### src/rtl/key_debounce.sv
`default_nettype none
// ============================================================================
// Module   : key_debounce
// Purpose  : Synchronizes and debounces active-low keys; emits level, press /
//            release pulses and the encoded index of the latest press.
// Revision : 1.0
// ============================================================================
module key_debounce #(
    parameter int KEY_NUM         = 4,
    parameter int DEBOUNCE_CYCLES = 1000000,
    parameter int CNT_W           = 20
) (
    input  logic               clk,
    input  logic               rst,
    input  logic [KEY_NUM-1:0] key_in,
    output logic [KEY_NUM-1:0] key_state,
    output logic [KEY_NUM-1:0] key_press,
    output logic [KEY_NUM-1:0] key_release,
    output logic [1:0]         key_code,
    output logic               key_valid
);

    localparam logic [CNT_W-1:0] C_CNT_MAX = CNT_W'(DEBOUNCE_CYCLES - 1);

    typedef enum logic [1:0] {
        IDLE           = 2'd0,
        PRESS_FILTER   = 2'd1,
        PRESSED        = 2'd2,
        RELEASE_FILTER = 2'd3
    } state_t;

    logic [KEY_NUM-1:0] r_s1;
    logic [KEY_NUM-1:0] r_s2;
    logic [KEY_NUM-1:0] w_pressed;
    logic [1:0]         w_low_idx;

    // Synchronizer resets to the released (high) raw level
    always_ff @(posedge clk) begin
        if (rst) begin
            r_s1 <= '1;
            r_s2 <= '1;
        end else begin
            r_s1 <= key_in;
            r_s2 <= r_s1;
        end
    end

    assign w_pressed = ~r_s2;

    for (genvar i = 0; i < KEY_NUM; i++) begin : g_key
        state_t           r_fsm;
        logic [CNT_W-1:0] r_cnt;
        logic             r_state;
        logic             r_press;
        logic             r_release;

        always_ff @(posedge clk) begin
            if (rst) begin
                r_fsm     <= IDLE;
                r_cnt     <= '0;
                r_state   <= 1'b0;
                r_press   <= 1'b0;
                r_release <= 1'b0;
            end else begin
                r_press   <= 1'b0;
                r_release <= 1'b0;
                case (r_fsm)
                    IDLE: begin
                        if (w_pressed[i]) begin
                            r_fsm <= PRESS_FILTER;
                            r_cnt <= '0;
                        end
                    end
                    PRESS_FILTER: begin
                        if (!w_pressed[i]) begin
                            r_fsm <= IDLE;
                            r_cnt <= '0;
                        end else if (r_cnt == C_CNT_MAX) begin
                            r_fsm   <= PRESSED;
                            r_cnt   <= '0;
                            r_state <= 1'b1;
                            r_press <= 1'b1;
                        end else begin
                            r_cnt <= r_cnt + 1'b1;
                        end
                    end
                    PRESSED: begin
                        if (!w_pressed[i]) begin
                            r_fsm <= RELEASE_FILTER;
                            r_cnt <= '0;
                        end
                    end
                    RELEASE_FILTER: begin
                        if (w_pressed[i]) begin
                            r_fsm <= PRESSED;
                            r_cnt <= '0;
                        end else if (r_cnt == C_CNT_MAX) begin
                            r_fsm     <= IDLE;
                            r_cnt     <= '0;
                            r_state   <= 1'b0;
                            r_release <= 1'b1;
                        end else begin
                            r_cnt <= r_cnt + 1'b1;
                        end
                    end
                    default: begin
                        r_fsm <= IDLE;
                        r_cnt <= '0;
                    end
                endcase
            end
        end

        assign key_state[i]   = r_state;
        assign key_press[i]   = r_press;
        assign key_release[i] = r_release;
    end

    // Lowest set index wins when several keys press together
    always_comb begin
        w_low_idx = 2'd0;
        for (int j = KEY_NUM - 1; j >= 0; j--) begin
            if (key_press[j]) begin
                w_low_idx = 2'(j);
            end
        end
    end

    always_ff @(posedge clk) begin
        if (rst) begin
            key_code  <= 2'd0;
            key_valid <= 1'b0;
        end else if (key_press != '0) begin
            key_code  <= w_low_idx;
            key_valid <= 1'b1;
        end else begin
            key_valid <= 1'b0;
        end
    end

endmodule
`default_nettype wire

### config.mk
export PLATFORM = ihp-sg13g2
export DESIGN_NAME = key_debounce
export DESIGN_NICKNAME = d
export VERILOG_FILES = /design/src/rtl/key_debounce.sv
export SDC_FILE = /design/constraint.sdc
export NUM_CORES = 1
export LEC_CHECK = 0
export BUFFER_PORTS_ARGS = -buffer_cell sg13g2_buf_2
export CORE_MARGIN = 17
export CORE_UTILIZATION = 50
export DETAILED_ROUTE_END_ITERATION = 6
export PLACE_DENSITY = 0.68
export SETUP_SLACK_MARGIN = 0.05
export SKIP_LAST_GASP = 1
export SLEW_MARGIN = 30
export SYNTH_ARGS = -nofsm -noshare
export SYNTH_HDL_FRONTEND = slang
export SYNTH_SLANG_ARGS = --single-unit
### constraint.sdc
create_clock -name clk -period 1.3 [get_ports clk]
set_clock_uncertainty 0.1 [all_clocks]
set_input_delay 0.065 -clock clk [delete_from_list [all_inputs] [get_ports clk]]
set_output_delay 0.065 -clock clk [all_outputs]
set_load 0.02 [all_outputs]
; ---- Word level (Yosys, flattened, before mapping)
; Index checks and enable logic that the tools add are counted.
[totals]
register_bits = 111
latchBits = 0
ramBits = 0
rom_bits = 0
inputBits = 6
out_inout_bits = 15
word_cells = 199
n_memories = 0
[classes]
add_sub_neg = 4
multipliers = 0
div_mod_pow = 0
order_cmp = 0
n_eq_ne = 48
n_shift = 0
mux = 81
bitwise = 13
reduce_logical = 29
[op_table]
columns = cell, count
row1 = 2-to-1 mux 20 bit, 20
row2 = one-hot mux 20 bit (4 select lines), 4
row3 = "adder 20 x 1 -> 20 bit, second input constant", 4
row4 = "equality test 20 bit, second input constant", 4
row5 = 2-to-1 mux 2 bit, 28
row6 = "!= test 2 bit, second input constant", 24
row7 = one-hot mux 2 bit (4 select lines), 4
row8 = "!= test 3 bit, second input constant", 8
row9 = OR reduction 3 bit, 8
row10 = 2-to-1 mux 1 bit, 21
row11 = AND reduction 5 bit, 4
row12 = "equality test 2 bit, second input constant", 8
row13 = AND reduction 4 bit, 4
row14 = inverter 1 bit, 12
row15 = "equality test 2 x 1 -> 1 bit, second input constant", 4
row16 = zero test 2 bit, 4
row17 = one-hot mux 1 bit (2 select lines), 4
row18 = AND reduction 2 bit, 4
row19 = nonzero test 2 bit, 4
row20 = inverter 4 bit, 1
row21 = nonzero test 4 bit, 1

; ---- Logic depth before layout (Yosys ltp)
[depth]
ltp_word = 4
ltp_mapped = 8
ltp_nobuf = 5

; ---- Worst setup path after synthesis
; No wires, ideal clock.
[synth_timing]
path_type = reg2reg
startpoint = reg g_key[0].r_cnt[3]
endpoint = reg g_key[0].r_cnt[17]
arrival_ns = 1.056
required_time_ns = 1.070
path_slack_ns = 0.014
stages_incl_launch_ff = 8
synth_period_minus_slack_ns = 1.286
cell_sequence = dfrbpq_1 > buf_8 > nand4_1 > buf_1 > nor4_2 > nand4_1 > xor2_1 > nor3_1
[synth_between]
elab_chain_cells = 4
[synth_rtl]
columns = item, line
row1 = start: declaration, 52  ; logic [CNT_W-1:0] r_cnt;
row2 = start signal: assignment, 84  ; r_cnt <= r_cnt + 1'b1;
row3 = start signal: assignment, 103  ; r_cnt <= r_cnt + 1'b1;
row4 = adder 20 x 1 -> 20 bit / equality test 20 bit (equally long branches), n/a
row5 = 2-to-1 mux 20 bit (*), "78, 97"
row6 = "2-to-1 mux 20 bit, on equally long branches", "94, 75"
row7 = one-hot mux 20 bit (4 select lines) (*), 67  ; case (r_fsm)
; Mark *: on every way between the ends. The rest lies on a longest branch, timed or not.
; A chain may end at the register's enable or synchronous reset.

; ---- Worst setup path in the final report
[layout_timing]
startpoint = reg g_key[1].r_cnt[10]
endpoint = reg g_key[1].r_cnt[16]
[layout_between]
elab_chain_cells = 4
[layout_rtl]
columns = item, line
row1 = start: declaration, 52
row2 = start signal: assignment, 84
row3 = start signal: assignment, 103
row4 = adder 20 x 1 -> 20 bit / equality test 20 bit (equally long branches), n/a
row5 = 2-to-1 mux 20 bit (*), "78, 97"
row6 = "2-to-1 mux 20 bit, on equally long branches", "94, 75"
row7 = one-hot mux 20 bit (4 select lines) (*), 67
; Marked as above.

==> flow_summary.toml <==
[route]
drt_iter0_markers = 387
wl_per_cell_um = 20.3
detailroute.via_count = 6012
ant_nets = 0
vias_per_cell = 5.81
dr.pass1.iters = 4
finalWirelength_um = 20900
drc = 0

[synth]
yosysWarnings = 1
avgSynthCellArea_um2 = 15.4
netlist_area_um2 = 11200
yosysSeqAreaShare = 0.484
ys_seq_elements = 111
ys_types = 33
netlist_instances = 732

[sta]
worst_pin_slew_ns = 0.258
hold_viol = 0
tns_ns = -0.0634
postLayoutSetupSlackWorst_ns = -0.0269
rsz0062_at_grt = "yes"
drv_fanout = 1
period_share = 1.02
setup_viol = 5
maxSlewViolCount = 0
holdWs_ns = 0.178
fmax_ghz = 0.754
slew_headroom = 0.897
fin_crit_ns = 1.33

[cells_and_area]
postLayoutCellArea_um2 = 14700
n_antenna_cell = 0
nFillCells = 1079
drive_gt1_frac = 0.187
post-route-util = 0.667
areaGrowthSynthToFinish_pct = 30.6
final_cells = 1034
final_net_count = 1027

[clock_tree]
clk_latency_ns = 0.31
cts_num_sinks = 111
clk_pin_slew_worst_paths_ns = 0.03
cts_buffers = 17
cts_tree = "built"
root_buffer = "buf_8"
cts.path.max_buffers = 2
htreeDepth = 4

[worst_setup_path]
max_stage_delay_ns = 0.22
cp_cell_sequence = "nand4_1 -> nor4_2 -> nand3_1 -> buf_2 -> buf_1 -> xor2_1 -> nor2_1"
cp-end-kind = "flip-flop"
worstSetupPathType = "reg2reg"
critical-path-slowest-cell = "nor4_2"
crit_fanout = 5
reg2reg_from = "g_key[1].r_cnt[10]"
r2r_slack_ns = -0.03
cp.required_ns = 1.38
critPathLaunchType = "flip-flop"
cp.arrival_ns = 1.41
crit_start = "g_key[1].r_cnt[10]"
worst_r2r_path_depth = 7

[global_route]
antenna_found_initial = 0
grt_max_degree = 17
grt.overflow.total = 0
grt_pass1_vias = 5577
grt_pass1_wl_um = 32900
track_usage = 0.0809

[floorplanning]
tap_cells = 0
die_h_um = 184
fp.dieW_um = 184
dieArea_um2 = 33800
rows = 39
start_util = 0.511
core_um2 = 22000
num_io_pins = 21

[power_and_ir_drop]
leakagePower_nw = 541
p_total_mw = 7.93
p_per_area_nw_per_um2 = 540
irDropWorstVdd_mv = 12.9

[job]
maxCapViolCount = 0

[placement]
dp_slack_ns = -0.0842
io_buffer_count = 20
place_inst = 920
dp_hpwl_um = 14200
gp_congestion = 0.452
place_area_um2 = 12600

[outcome]
violations = "max-fanout violations, negative setup slack"
status = "finished with violations"

[min_path]
worstHoldPathType = "reg2reg"
hold_start = "r_s1[3]"
hold_path_depth = 1
## worst paths after layout
kind                             end
setup reg to reg  g_key[1].r_cnt[16]
hold reg to reg              r_s2[3]
setup / recovery  g_key[1].r_cnt[16]
hold / removal               r_s2[3]
## cell type report
cell class | instances | area, um2 | share of cell area
inverter | 39 | 214 | 0.0146
multi-input combinational | 512 | 5260 | 0.359
tie | 111 | 806 | 0.0549
clock buffer | 31 | 851 | 0.0580
clock inverter | 1 | 5.44 | 0.000371
sequential | 111 | 5500 | 0.375
timing repair buffer | 229 | 2040 | 0.139
## power breakdown
part | switching, mW | total, mW | internal (mW)
registers | 0.0241 | 4.69 | 4.66
clock network | 0.990 | 2.96 | 1.97
logic | 0.185 | 0.280 | 0.0954
total | 1.20 | 7.93 | 6.73
## critical path: cells and delay by family, from the launching register on
kind | cells | cell delay (ns)
buffers and inverters | 2 | 0.18
flip-flops | 1 | 0.21
XOR/XNOR | 1 | 0.09
AND/OR/NAND/NOR | 4 | 0.62
## state kept, by name (all words and copies together) (netlist names)
register and count:
g_key.r_state 4, r_s1 4, g_key.r_release 4, key_code 2, key_valid 1, g_key.r_cnt 80
r_s2 4, g_key.r_press 4, g_key.r_fsm 8
## logic make-up (layout without fill, tap and decap cells)
| family | count (synthesis) | count (layout) | share of synthesized area |
|---|---|---|---|
| simple gates | 354 | 354 | 0.294 |
| compound gates | 133 | 133 | 0.114 |
| other cells | 1 | 111 | 0.000646 |
| flops | 111 | 111 | 0.484 |
| mux | 5 | 5 | 0.00807 |
| xor+xnor | 20 | 20 | 0.0258 |
| buf+inv | 108 | 300 | 0.0743 |
## layer usage
metal	routed length, um	track usage	vias up
Metal5	0	0	-
Metal4	1090	0.00186	0
Metal3	7670	0.110	229
Metal2	12200	0.225	2659
Metal1	-	-	3124
## cell usage after synthesis, drive strengths merged
| library cell | count | area (um2) |
|---|---|---|
| o21ai | 46 | 417 |
| inv | 39 | 212 |
| tiehi | 1 | 7.26 |
| xor2 | 13 | 189 |
| and3 | 6 | 76.2 |
| nor2 | 91 | 664 |
| and2 | 12 | 109 |
| nand2 | 40 | 294 |
| nor2b | 7 | 63.5 |
| dfrbpq | 111 | 5440 |
| or3 | 3 | 38.1 |
| or4 | 2 | 29.0 |
| nand2b | 8 | 72.6 |
| nand3 | 44 | 399 |
| mux2 | 5 | 90.7 |
| and4 | 7 | 102 |
| nor4 | 23 | 305 |
| nand4 | 49 | 533 |
| a22oi | 21 | 228 |
| nor3 | 31 | 288 |
| buf | 69 | 622 |
| nand3b | 12 | 152 |
| a21oi | 57 | 517 |
| a21o | 9 | 114 |
| xnor2 | 7 | 102 |
| or2 | 19 | 172 |
## placed cells by master, fill, tap and decap left out, types with 39 or more instances in the layout
master,netlist,layout
nand4_1,49,49
nor2_1,90,84
inv_1,39,39
nand3_1,44,44
dfrbpq_1,111,77
buf_2,5,65
o21ai_1,46,46
tiehi,1,111
buf_1,56,155
a21oi_1,57,44
## repair_timing
action / CTS / global route
setup buffers: 28 / 52
setup endpoints to repair: 48 / 83
hold endpoints to repair: 8 / 0
hold buffers: 5 / 0
pin swaps: 37 / 89
resized for setup: 29 / 107
Note: power is estimated with default switching activity, not from simulation.
